<file path="config.mk">
export PLATFORM = asap7
export DESIGN_NAME = freq_divide_3
export DESIGN_NICKNAME = d
export VERILOG_FILES = /design/src/rtl/freq_divide_3.sv
export SDC_FILE = /design/constraint.sdc
export NUM_CORES = 1
export LEC_CHECK = 0
export BUFFER_PORTS_ARGS = -buffer_cell BUFx2_ASAP7_75t_R
export CAP_MARGIN = 30
export CORE_AREA = 1 1 5.1 5.3
export CORNER = BC
export CTS_CLUSTER_DIAMETER = 50
export CTS_CLUSTER_SIZE = 12
export DETAILED_ROUTE_END_ITERATION = 12
export DIE_AREA = 0 0 6.1 6.3
export PLACE_DENSITY = 0.3
export SLEW_MARGIN = 20
export SYNTH_ARGS = -nofsm -noshare
export SYNTH_HDL_FRONTEND = slang
export SYNTH_SLANG_ARGS = --single-unit
</file>
<file path="constraint.sdc">
# times in ps, capacitances in fF
create_clock -name clk_in -period 210 [get_ports clk_in]
set_clock_uncertainty 15 [all_clocks]
set_input_delay 42 -clock clk_in [delete_from_list [all_inputs] [get_ports clk_in]]
set_output_delay 42 -clock clk_in [all_outputs]
set_load 2 [all_outputs]
</file>
<file path="src/rtl/freq_divide_3.sv">
// Divide-by-3 clock generator with 50% duty: posedge and negedge mod-3 counters, terminal decodes ORed.
// Optional build macro FREQ_DIV3_ENABLE_EN adds an 'en' input that freezes both counters when low.
module freq_divide_3 (
  output logic       clk_out,
  output logic [1:0] pos_count,
  output logic [1:0] neg_count,
  input  logic       clk_in,
  input  logic       rst
`ifdef FREQ_DIV3_ENABLE_EN
  ,
  input  logic       en
`endif
);

  localparam int unsigned CNT_W = 2;

  typedef enum logic [CNT_W-1:0] {
    CNT0 = 2'd0,
    CNT1 = 2'd1,
    CNT2 = 2'd2
  } cnt_e;

  cnt_e pos_q;
  cnt_e pos_d;
  cnt_e neg_q;
  cnt_e neg_d;
  logic advance_c;

`ifdef FREQ_DIV3_ENABLE_EN
  assign advance_c = en;
`else
  assign advance_c = 1'b1;
`endif

  // Mod-3 step; the unused encoding 3 always recovers to 0, even while held
  function automatic cnt_e cnt_next(input cnt_e cur, input logic adv);
    cnt_e nxt;
    nxt = cur;
    if (CNT_W'(cur) == CNT_W'(3)) begin
      nxt = CNT0;
    end else if (adv) begin
      case (cur)
        CNT0:    nxt = CNT1;
        CNT1:    nxt = CNT2;
        default: nxt = CNT0;
      endcase
    end
    return nxt;
  endfunction

  always_comb begin
    pos_d = pos_q;
    neg_d = neg_q;
    pos_d = cnt_next(pos_q, advance_c);
    neg_d = cnt_next(neg_q, advance_c);
  end

  always_ff @(posedge clk_in) begin
    if (rst) begin
      pos_q <= CNT0;
    end else begin
      pos_q <= pos_d;
    end
  end

  // Negedge counter trails the posedge counter by half a period
  always_ff @(negedge clk_in) begin
    if (rst) begin
      neg_q <= CNT0;
    end else begin
      neg_q <= neg_d;
    end
  end

  assign pos_count = CNT_W'(pos_q);
  assign neg_count = CNT_W'(neg_q);

  // Overlapping half-period-shifted decodes give a 1.5-period high phase
  assign clk_out = (pos_q == CNT2) | (neg_q == CNT2);

endmodule

</file>
After elaboration in Yosys (flattened, before gate mapping)
Cells that the tools add are included.

Bits in registers: 4. Bits of input ports: 2. Logic and storage cells: 15.

Equal/unequal tests: 6. Mux-type cells: 2. Bitwise operators: 1. Reduce and logical (&&, ||, !) cells: 4.

Operators by type and width (number): == test 2 bit (second input constant) (4); one-hot mux 2 bit (2 select lines) (2); == test 2 x 1 -> 1 bit (second input constant) (2); zero test 2 bit (2); OR reduction 2 bit (2); OR 1 bit (1).

Longest topological paths before layout
Gate-level depths: netlist of the first run.

Depth after elaboration: 2. Mapped depth: 2. Mapped depth without buffers: 2.

==> results of run 1 <==
[placed cells by master (no fill, tap or decap), types with 2 or more instances in the layout]
cell / count
INVx4_ASAP7_75t_R: 2
DFFHQNx1_ASAP7_75t_R: 2
AND3x2_ASAP7_75t_R: 2
DFFLQNx1_ASAP7_75t_R: 2
BUFx3_ASAP7_75t_R: 5
AND3x1_ASAP7_75t_R: 2
BUFx2_ASAP7_75t_R: 8
[cell type report]
| class | count | area [sq um] | area share, % |
|---|---|---|---|
| clock buffers | 4 | 0.292 | 7.14 |
| inverters | 5 | 0.350 | 8.57 |
| flip-flops and latches | 4 | 1.17 | 28.6 |
| well taps | 30 | 0.875 | 21.4 |
| repair buffers | 10 | 0.875 | 21.4 |
| multi-input cells | 5 | 0.525 | 12.9 |
[sequential cells by signal, summed over array words and instances, names as in the netlist]
name,count
pos_count,2
neg_count,2
[through the flow]
stage,util [%],power [uW]
final,24.9,89.0
after global routing,24.9,92.6
after CTS,24.4,88.7
after detailed placement,21.5,48.4
after global placement,21.5,48.4
after floorplan,-,42.3
[critical path, stage by stage, from the launching register on]
cell and delay (ps):
DFFLQNx1_ASAP7_75t_R 42, INVx2_ASAP7_75t_R 8, AO22x2_ASAP7_75t_R 16, BUFx3_ASAP7_75t_R 13
[worst max path at each step]
| stage | slack [ps] | from | to |
|---|---|---|---|
| finish | -58 | neg_count[1] | clk_out |
| global route | -61 | neg_count[1] | clk_out |
| CTS | -58 | neg_count[1] | clk_out |
| detailed placement | -32 | neg_count[1] | clk_out |
| global placement | -33 | neg_count[1] | clk_out |
| floorplan | -25 | neg_count[1] | clk_out |
[routing by layer]
metal  vias up  GRT usage, %  routed length [microns]
M1          70             -                        -
M2          74          2.76                       16
M3          12          2.03                       16
M4           8          2.18                        4
M5           0          2.18                        4
M6           0             0                        0
M7           -             0                        0
[logic make-up after synthesis]
group	share of synthesized area [%]
compound gates	7.14
buf+inv	17.1
simple gates	18.6
flops	57.1
[report_power, final]
part	leakage [uW]	switching (uW)	internal, uW
sequential	0.000641	2.42	31.7
combinational	0.00135	6.69	10.5
clock	0.000174	12.9	24.9
total	0.00217	22.1	67.0
[what timing repair did]
item,in CTS,in global routing
setup buffers,1,1
gates cloned,0,0
setup endpoints to repair,3,3
gates resized for setup,4,0
pin swaps,1,0
==> flow_metrics.env, run 1 <==
export IMPL_final_design_area_excluding_fillers_sq_um=4.08
export IMPL_dieHeight_microns=6.30
export IMPL_synth_area_sq_um=2.04
export IMPL_synth_sequential_area_ratio_pct=57.1
export IMPL_core_rowCount=15
export IMPL_synth_cell_types=9
export IMPL_numPortBuffers=6
export IMPL_post_dp_cell_area_sq_um=3.53
export IMPL_postRouteAntennaNets=0
export IMPL_initial_core_util_pct=12.4
export IMPL_synthesized_flop_and_latch_total=4
export IMPL_clock_root_buffer="BUFx2_ASAP7_75t_R"
export IMPL_violated_checks="setup timing"
export IMPL_worst_r2r_endpoint="neg_count[1]"
export IMPL_syn_to_final_growth_pct=100
export IMPL_run_status="finished, violations left"
export IMPL_hold_path_startpoint="rst"
export IMPL_finalWirelength_microns=42
export IMPL_num_nets_final=31
export IMPL_max_cap_viol_count=0
export IMPL_drv_slew=0
export IMPL_drive_above_1_share_pct=75.0
export IMPL_yosys_warn_count=1
export IMPL_clock_tree_from_tritoncts="built"
export IMPL_end_kind="primary output"
export IMPL_drt_iter0_markers=0
export IMPL_max_slew_margin_pct=89.3
export IMPL_whs_path_depth=3
export IMPL_regToRegStartpoint="neg_count[0]"
export IMPL_setup_violations_final=3
export IMPL_insertion_delay_ps=26
export IMPL_final_hold_fails=0
export IMPL_global_route_usage_total_pct=1.75
export IMPL_netlist_top_cell_by_area="DFFHQNx1_ASAP7_75t_R"
export IMPL_power_per_cell_area_nw_per_um2=21800
export IMPL_leakagePower_uw=0.00217
export IMPL_setup_ws_ps=-57.8
export IMPL_die_area_sq_um=38.4
export IMPL_ios=7
export IMPL_async_flop_share_pct=0
export IMPL_synthFlopType="DFFLQNx1_ASAP7_75t_R"
export IMPL_placed_cells_incl_taps=52
export IMPL_core_area_sq_um=16.4
export IMPL_worst_reg2reg_path_depth=5
export IMPL_rsz0062_at_grt="true"
export IMPL_first_pass_iters=1
export IMPL_netlist_top_cells_area="DFFHQNx1_ASAP7_75t_R (29%), DFFLQNx1_ASAP7_75t_R (29%), AND3x2_ASAP7_75t_R (10%)"
export IMPL_cts_hold_buffers=0
export IMPL_h_tree_depth=1
export IMPL_yosys_area_top_type_share_pct=28.6
export IMPL_dpl_worst_slack_ps=-32.1
export IMPL_avgSynthCellArea_sq_um=0.146
export IMPL_grt_start_max_net_pins=5
export IMPL_route_detailed_drc=0
export IMPL_max_vdd_ir_drop_v=0.00228
export IMPL_synth_top_cells_by_count="AND3x1_ASAP7_75t_R (2), AND3x2_ASAP7_75t_R (2), DFFHQNx1_ASAP7_75t_R (2), DFFLQNx1_ASAP7_75t_R (2), INVx4_ASAP7_75t_R (2)"
export IMPL_nFillCells=88
export IMPL_clkTransAtPathRegs_ps=9
export IMPL_worstSetupStartpointType="flop"
export IMPL_grt_first_pass_wirelength_microns=70
export IMPL_detail_route_vias_per_cell=2.83
export IMPL_worst_hold_endpoint="pos_count[0]"
export IMPL_route_detailed_wl_per_inst_microns=0.724
export IMPL_instances_no_fill=58
export IMPL_setup_total_negative_slack_ps=-155
export IMPL_whs_ps=22.8
export IMPL_ctsLongestPathBuffers=2
export IMPL_floorplan_die_width_microns=6.10
export IMPL_rrSetupSlack_ps=90
export IMPL_synth_fp_nets=16
export IMPL_setup_worst_path_class="flop to primary output"
export IMPL_cp_max_fo=2
export IMPL_syn_inst=14
export IMPL_routabilityCongestion=0.457
export IMPL_clock_sink_count=4
export IMPL_antenna_cells_inserted=0
export IMPL_cts_buffers=3
export IMPL_global_route_overflow_total=0
export IMPL_vias=164
export IMPL_via_count_of_the_first_global_routing_pass=170
export IMPL_worst_slew_pin_transition_ps=34.2
export IMPL_worst_endpoint_required_ps=153
export IMPL_min_delay_path_class="input pin to flop"
export IMPL_cp_arrival_ps=211
(Power assumes the default switching activity.)
==> inputs of run 2 (changes only) <==
Settings changed: CTS_BUF_LIST set to BUFx8_ASAP7_75t_R, RECOVER_POWER set to 100.
==> run 2 against run 1 <==
- total power is 49% higher
- via count is 1.2% higher
- largest cell class unchanged
- cell area up 6.8%
- register-to-register slack about the same
- sequential power about the same
- clock power rose by 110%
- die area did not move
- first-iteration DRC count stayed put
- the run still ends with setup timing unresolved
- core utilization grew 1.7 points
==> flow_metrics.env, run 2 (synthesized netlist as in run 1, its figures left out) <==
export IMPL_setup_ws_ps=-64.3
export IMPL_finalWirelength_microns=40
export IMPL_detail_route_vias_per_cell=2.86
export IMPL_first_pass_iters=1
export IMPL_placed_cells_incl_taps=52
export IMPL_cp_arrival_ps=217
export IMPL_routed_wl_m4_microns=4
export IMPL_syn_to_final_growth_pct=114
export IMPL_vias=166
export IMPL_antenna_cells_inserted=0
export IMPL_rrSetupSlack_ps=90
export IMPL_via_count_of_the_first_global_routing_pass=176
export IMPL_max_slew_margin_pct=89.5
export IMPL_clock_root_buffer="BUFx8_ASAP7_75t_R"
export IMPL_setup_worst_path_class="flop to primary output"
export IMPL_routabilityCongestion=0.457
export IMPL_nFillCells=86
export IMPL_clock_tree_from_tritoncts="built"
export IMPL_run_status="finished, violations left"
export IMPL_grt_first_pass_wirelength_microns=69
export IMPL_mostFrequentLayoutCells="BUFx3_ASAP7_75t_R (5), BUFx2_ASAP7_75t_R (4), BUFx8_ASAP7_75t_R (3)"
export IMPL_max_vdd_ir_drop_v=0.00371
export IMPL_global_route_overflow_total=0
export IMPL_top_metal_used="M5"
export IMPL_initial_core_util_pct=12.4
export IMPL_drive_above_1_share_pct=71.4
export IMPL_leakagePower_uw=0.00246
export IMPL_grt_start_max_net_pins=5
export IMPL_drt_iter0_markers=0
export IMPL_rsz0062_at_grt="true"
export IMPL_end_kind="primary output"
export IMPL_instances_no_fill=58
export IMPL_multi_input_area_sq_um=0.525
export IMPL_num_nets_final=31
export IMPL_route_detailed_wl_per_inst_microns=0.690
export IMPL_clock_sink_count=4
export IMPL_dieHeight_microns=6.30
export IMPL_insertion_delay_ps=31
export IMPL_reg_area_sq_um=1.17
export IMPL_global_route_usage_total_pct=1.79
export IMPL_worst_slew_pin_transition_ps=33.7
export IMPL_drv_slew=0
export IMPL_core_rowCount=15
export IMPL_die_area_sq_um=38.4
export IMPL_route_detailed_drc=0
export IMPL_p_total_uw=132
export IMPL_core_area_sq_um=16.4
export IMPL_violated_checks="setup timing"
export IMPL_max_cap_viol_count=0
export IMPL_whs_ps=18.1
export IMPL_worstSetupStartpointType="flop"
export IMPL_ios=7
export IMPL_final_hold_fails=0
export IMPL_h_tree_depth=1
export IMPL_wl_m2_microns=15
export IMPL_floorplan_die_width_microns=6.10
export IMPL_min_delay_path_class="input pin to flop"
export IMPL_numPortBuffers=6
export IMPL_power_per_cell_area_nw_per_um2=30400
export IMPL_ctsLongestPathBuffers=2
export IMPL_setup_violations_final=3
export IMPL_cp_max_fo=2
export IMPL_postRouteAntennaNets=0
export IMPL_worst_endpoint_required_ps=153
export IMPL_cts_buffers=3
export IMPL_m3_wirelength_microns=15
export IMPL_mostFrequentLayoutCell="BUFx3_ASAP7_75t_R"
export IMPL_setup_total_negative_slack_ps=-174
export IMPL_clkTransAtPathRegs_ps=7
run 2: changes by cell type in the layout (fill, tap and decap cells not counted):
cell               previous run  this run
BUFx2_ASAP7_75t_R             8         4
BUFx8_ASAP7_75t_R             0         3
INVx1_ASAP7_75t_R             1         2
run 2: metrics by stage:
| step | utilization, % | worst slack, ps | area [sq um] |
|---|---|---|---|
| after floorplan | - | -25.3 | 2.04 |
| after global placement | 21.5 | -32.8 | 3.53 |
| after detailed placement | 21.5 | -32.1 | 3.53 |
| after CTS | 26.0 | -64.5 | 4.27 |
| after global routing | 26.6 | -66.8 | 4.36 |
| final | 26.6 | -64.3 | 4.36 |
run 2: layout make-up:
| type | count | area share (%) |
|---|---|---|
| sequential | 4 | 26.8 |
| timing repair buffer | 10 | 20.1 |
| tap | 30 | 20.1 |
| multi-input combinational | 5 | 12.0 |
| clock buffer | 3 | 12.0 |
| inverter | 5 | 8.03 |
| clock inverter | 1 | 1.00 |
run 2: critical path, stage by stage, from the launching register on:
cell	delay, ps
DFFLQNx1_ASAP7_75t_R	42
INVx2_ASAP7_75t_R	8
AO22x2_ASAP7_75t_R	16
BUFx3_ASAP7_75t_R	13
run 2: timing repair:
item                                    in CTS  in global routing
pin swaps                                    1                  0
setup buffers                                1                  1
gates resized for setup                      4                  0
endpoints found under the hold margin        0                  0
endpoints found under the setup margin       3                  3
hold buffers                                 0                  0
run 2: layer usage:
metal	up-vias	GRT usage, %
M1	70	-
M2	76	2.76
M3	12	2.03
M4	8	2.06
M5	0	2.50
M6	0	0
M7	-	0
run 2: worst paths after layout:
check,from,endpoint,cells after the start
max,neg_count[1],clk_out,3
min,rst,pos_count[0],3
max reg2reg,neg_count[0],neg_count[1],5
min reg2reg,pos_count[1],pos_count[0],1
run 2: where the power goes:
| part | total, uW | switching [uW] | internal, uW |
|---|---|---|---|
| Clock | 81.1 | 15.9 | 65.2 |
| Combinational | 17.1 | 6.65 | 10.5 |
| Sequential | 34.1 | 2.40 | 31.7 |
| Total | 132 | 24.9 | 107 |
==> inputs of run 3 (changes only) <==
Settings changed: CTS_BUF_LIST BUFx8_ASAP7_75t_R to unset, GPL_TIMING_DRIVEN set to 0.
==> run 3 against run 2 <==
- the flow still finishes with violations (setup timing)
- via count decreased by 9.6%
- total power is 35% lower
- highest routed layer unchanged
- hold slack better by 3.8 ps
- critical path depth unchanged
- sequential share of layout area up 3.8 points
- core utilization is 3.3 points lower
- global-route usage shrank 0.38 points
- wire length fell by 15%
- largest cell class unchanged
- cell area decreased by 12%
==> flow_metrics.env, run 3 (synthesized netlist as in run 1, its figures left out) <==
export IMPL_run_status="finished, violations left"
export IMPL_violated_checks="setup timing"
export IMPL_max_slew_margin_pct=89.3
export IMPL_global_route_usage_total_pct=1.40
export IMPL_grt_first_pass_wirelength_microns=54
export IMPL_routabilityCongestion=0.457
export IMPL_syn_to_final_growth_pct=87.2
export IMPL_drt_iter0_markers=1
export IMPL_setup_worst_path_class="flop to primary output"
export IMPL_clkTransAtPathRegs_ps=9
export IMPL_mostFrequentLayoutCell="BUFx2_ASAP7_75t_R"
export IMPL_detail_route_vias_per_cell=2.73
export IMPL_clock_tree_from_tritoncts="built"
export IMPL_whs_ps=21.9
export IMPL_finalWirelength_microns=34
export IMPL_core_rowCount=15
export IMPL_setup_ws_ps=-60.1
export IMPL_route_detailed_wl_per_inst_microns=0.618
export IMPL_drv_slew=0
export IMPL_worst_endpoint_required_ps=153
export IMPL_global_route_overflow_total=0
export IMPL_leakagePower_uw=0.00192
export IMPL_final_design_area_excluding_fillers_sq_um=3.82
export IMPL_whs_path_depth=3
export IMPL_drive_above_1_share_pct=72.0
export IMPL_initial_core_util_pct=12.4
export IMPL_floorplan_die_width_microns=6.10
export IMPL_cts_buffers=3
export IMPL_max_cap_viol_count=0
export IMPL_num_nets_final=28
export IMPL_clock_root_buffer="BUFx2_ASAP7_75t_R"
export IMPL_routed_wl_m4_microns=5
export IMPL_h_tree_depth=1
export IMPL_cp_max_fo=3
export IMPL_first_pass_iters=2
export IMPL_nFillCells=94
export IMPL_postRouteAntennaNets=0
export IMPL_ios=7
export IMPL_worst_r2r_endpoint="neg_count[1]"
export IMPL_rsz0062_at_grt="true"
export IMPL_ctsLongestPathBuffers=2
export IMPL_wl_m2_microns=14
export IMPL_multi_input_area_sq_um=0.525
export IMPL_reg_area_sq_um=1.17
export IMPL_worst_slew_pin_transition_ps=34.2
export IMPL_antenna_cells_inserted=0
export IMPL_post_dp_cell_area_sq_um=3.35
export IMPL_core_area_sq_um=16.4
export IMPL_hold_path_startpoint="rst"
export IMPL_critPathLaunch="neg_count[1]"
export IMPL_m3_wirelength_microns=13
export IMPL_end_kind="primary output"
export IMPL_route_detailed_drc=0
export IMPL_clock_sink_count=4
export IMPL_vias=150
export IMPL_cp_arrival_ps=213
export IMPL_dieHeight_microns=6.30
export IMPL_worst_hold_endpoint="pos_count[0]"
export IMPL_regToRegStartpoint="neg_count[0]"
export IMPL_worst_reg2reg_path_depth=3
export IMPL_setup_violations_final=3
export IMPL_rrSetupSlack_ps=111
export IMPL_final_hold_fails=0
export IMPL_die_area_sq_um=38.4
export IMPL_insertion_delay_ps=26
export IMPL_grt_start_max_net_pins=5
export IMPL_power_per_cell_area_nw_per_um2=22500
export IMPL_numPortBuffers=6
export IMPL_min_delay_path_class="input pin to flop"
export IMPL_max_vdd_ir_drop_v=0.00297
export IMPL_worstSetupStartpointType="flop"
export IMPL_via_count_of_the_first_global_routing_pass=146
-- run 3: changes by cell type in the layout (fill, tap and decap cells not counted) --
cell / change
BUFx3_ASAP7_75t_R: -3
INVx1_ASAP7_75t_R: -1
BUFx8_ASAP7_75t_R: -3
BUFx2_ASAP7_75t_R: +4
-- run 3: critical path, cell delays in order, from the launching register on --
cell	delay, ps
DFFLQNx1_ASAP7_75t_R	44
INVx2_ASAP7_75t_R	8
AO22x2_ASAP7_75t_R	16
BUFx3_ASAP7_75t_R	13
-- run 3: what timing repair did --
action / 4_1_cts / 5_1_grt
endpoints found under the setup margin: 3 / 3
gates resized for setup: 4 / 0
hold buffers: 0 / 0
pin swaps: 1 / 0
setup buffers: 1 / 0
-- run 3: stage by stage --
step | util, % | instances | power [uW] | TNS [ps] | setup slack, ps
global route | 23.3 | 55 | 88.5 | -170 | -63.3
finish | 23.3 | 55 | 86.0 | -160 | -60.1
CTS | 23.3 | 55 | 86.7 | -162 | -60.9
detailed placement | 20.4 | 50 | 46.8 | -81.3 | -38.5
global placement | 20.4 | 50 | 46.8 | -81.5 | -38.5
floorplan | - | 14 | 42.3 | -37.7 | -25.3
-- run 3: worst max path at each step --
| stage | end | slack [ps] |
|---|---|---|
| floorplan | clk_out | -25 |
| global placement | clk_out | -38 |
| detailed placement | clk_out | -38 |
| CTS | clk_out | -61 |
| global route | clk_out | -63 |
| finish | clk_out | -60 |
-- run 3: final cells by class --
| cell class | count | area share (%) |
|---|---|---|
| Sequential cell | 4 | 30.5 |
| Tap cell | 30 | 22.9 |
| Timing Repair Buffer | 7 | 16.0 |
| Multi-Input combinational cell | 5 | 13.7 |
| Inverter | 5 | 9.16 |
| Clock buffer | 4 | 7.63 |
-- run 3: power breakdown --
group,switching [uW],internal (uW)
Combinational,5.93,8.29
Sequential,2.54,31.7
Clock,12.7,24.8
Total,21.2,64.8
-- run 3: layer usage --
metal  track usage [%]  up-vias  part of all wire, %
M7                   0        -                    0
M6                   0        0                    0
M5               0.871        0                  2.9
M4                2.52        3                   15
M3                1.79       13                   38
M2                2.15       70                   41
M1                   -       64                    -
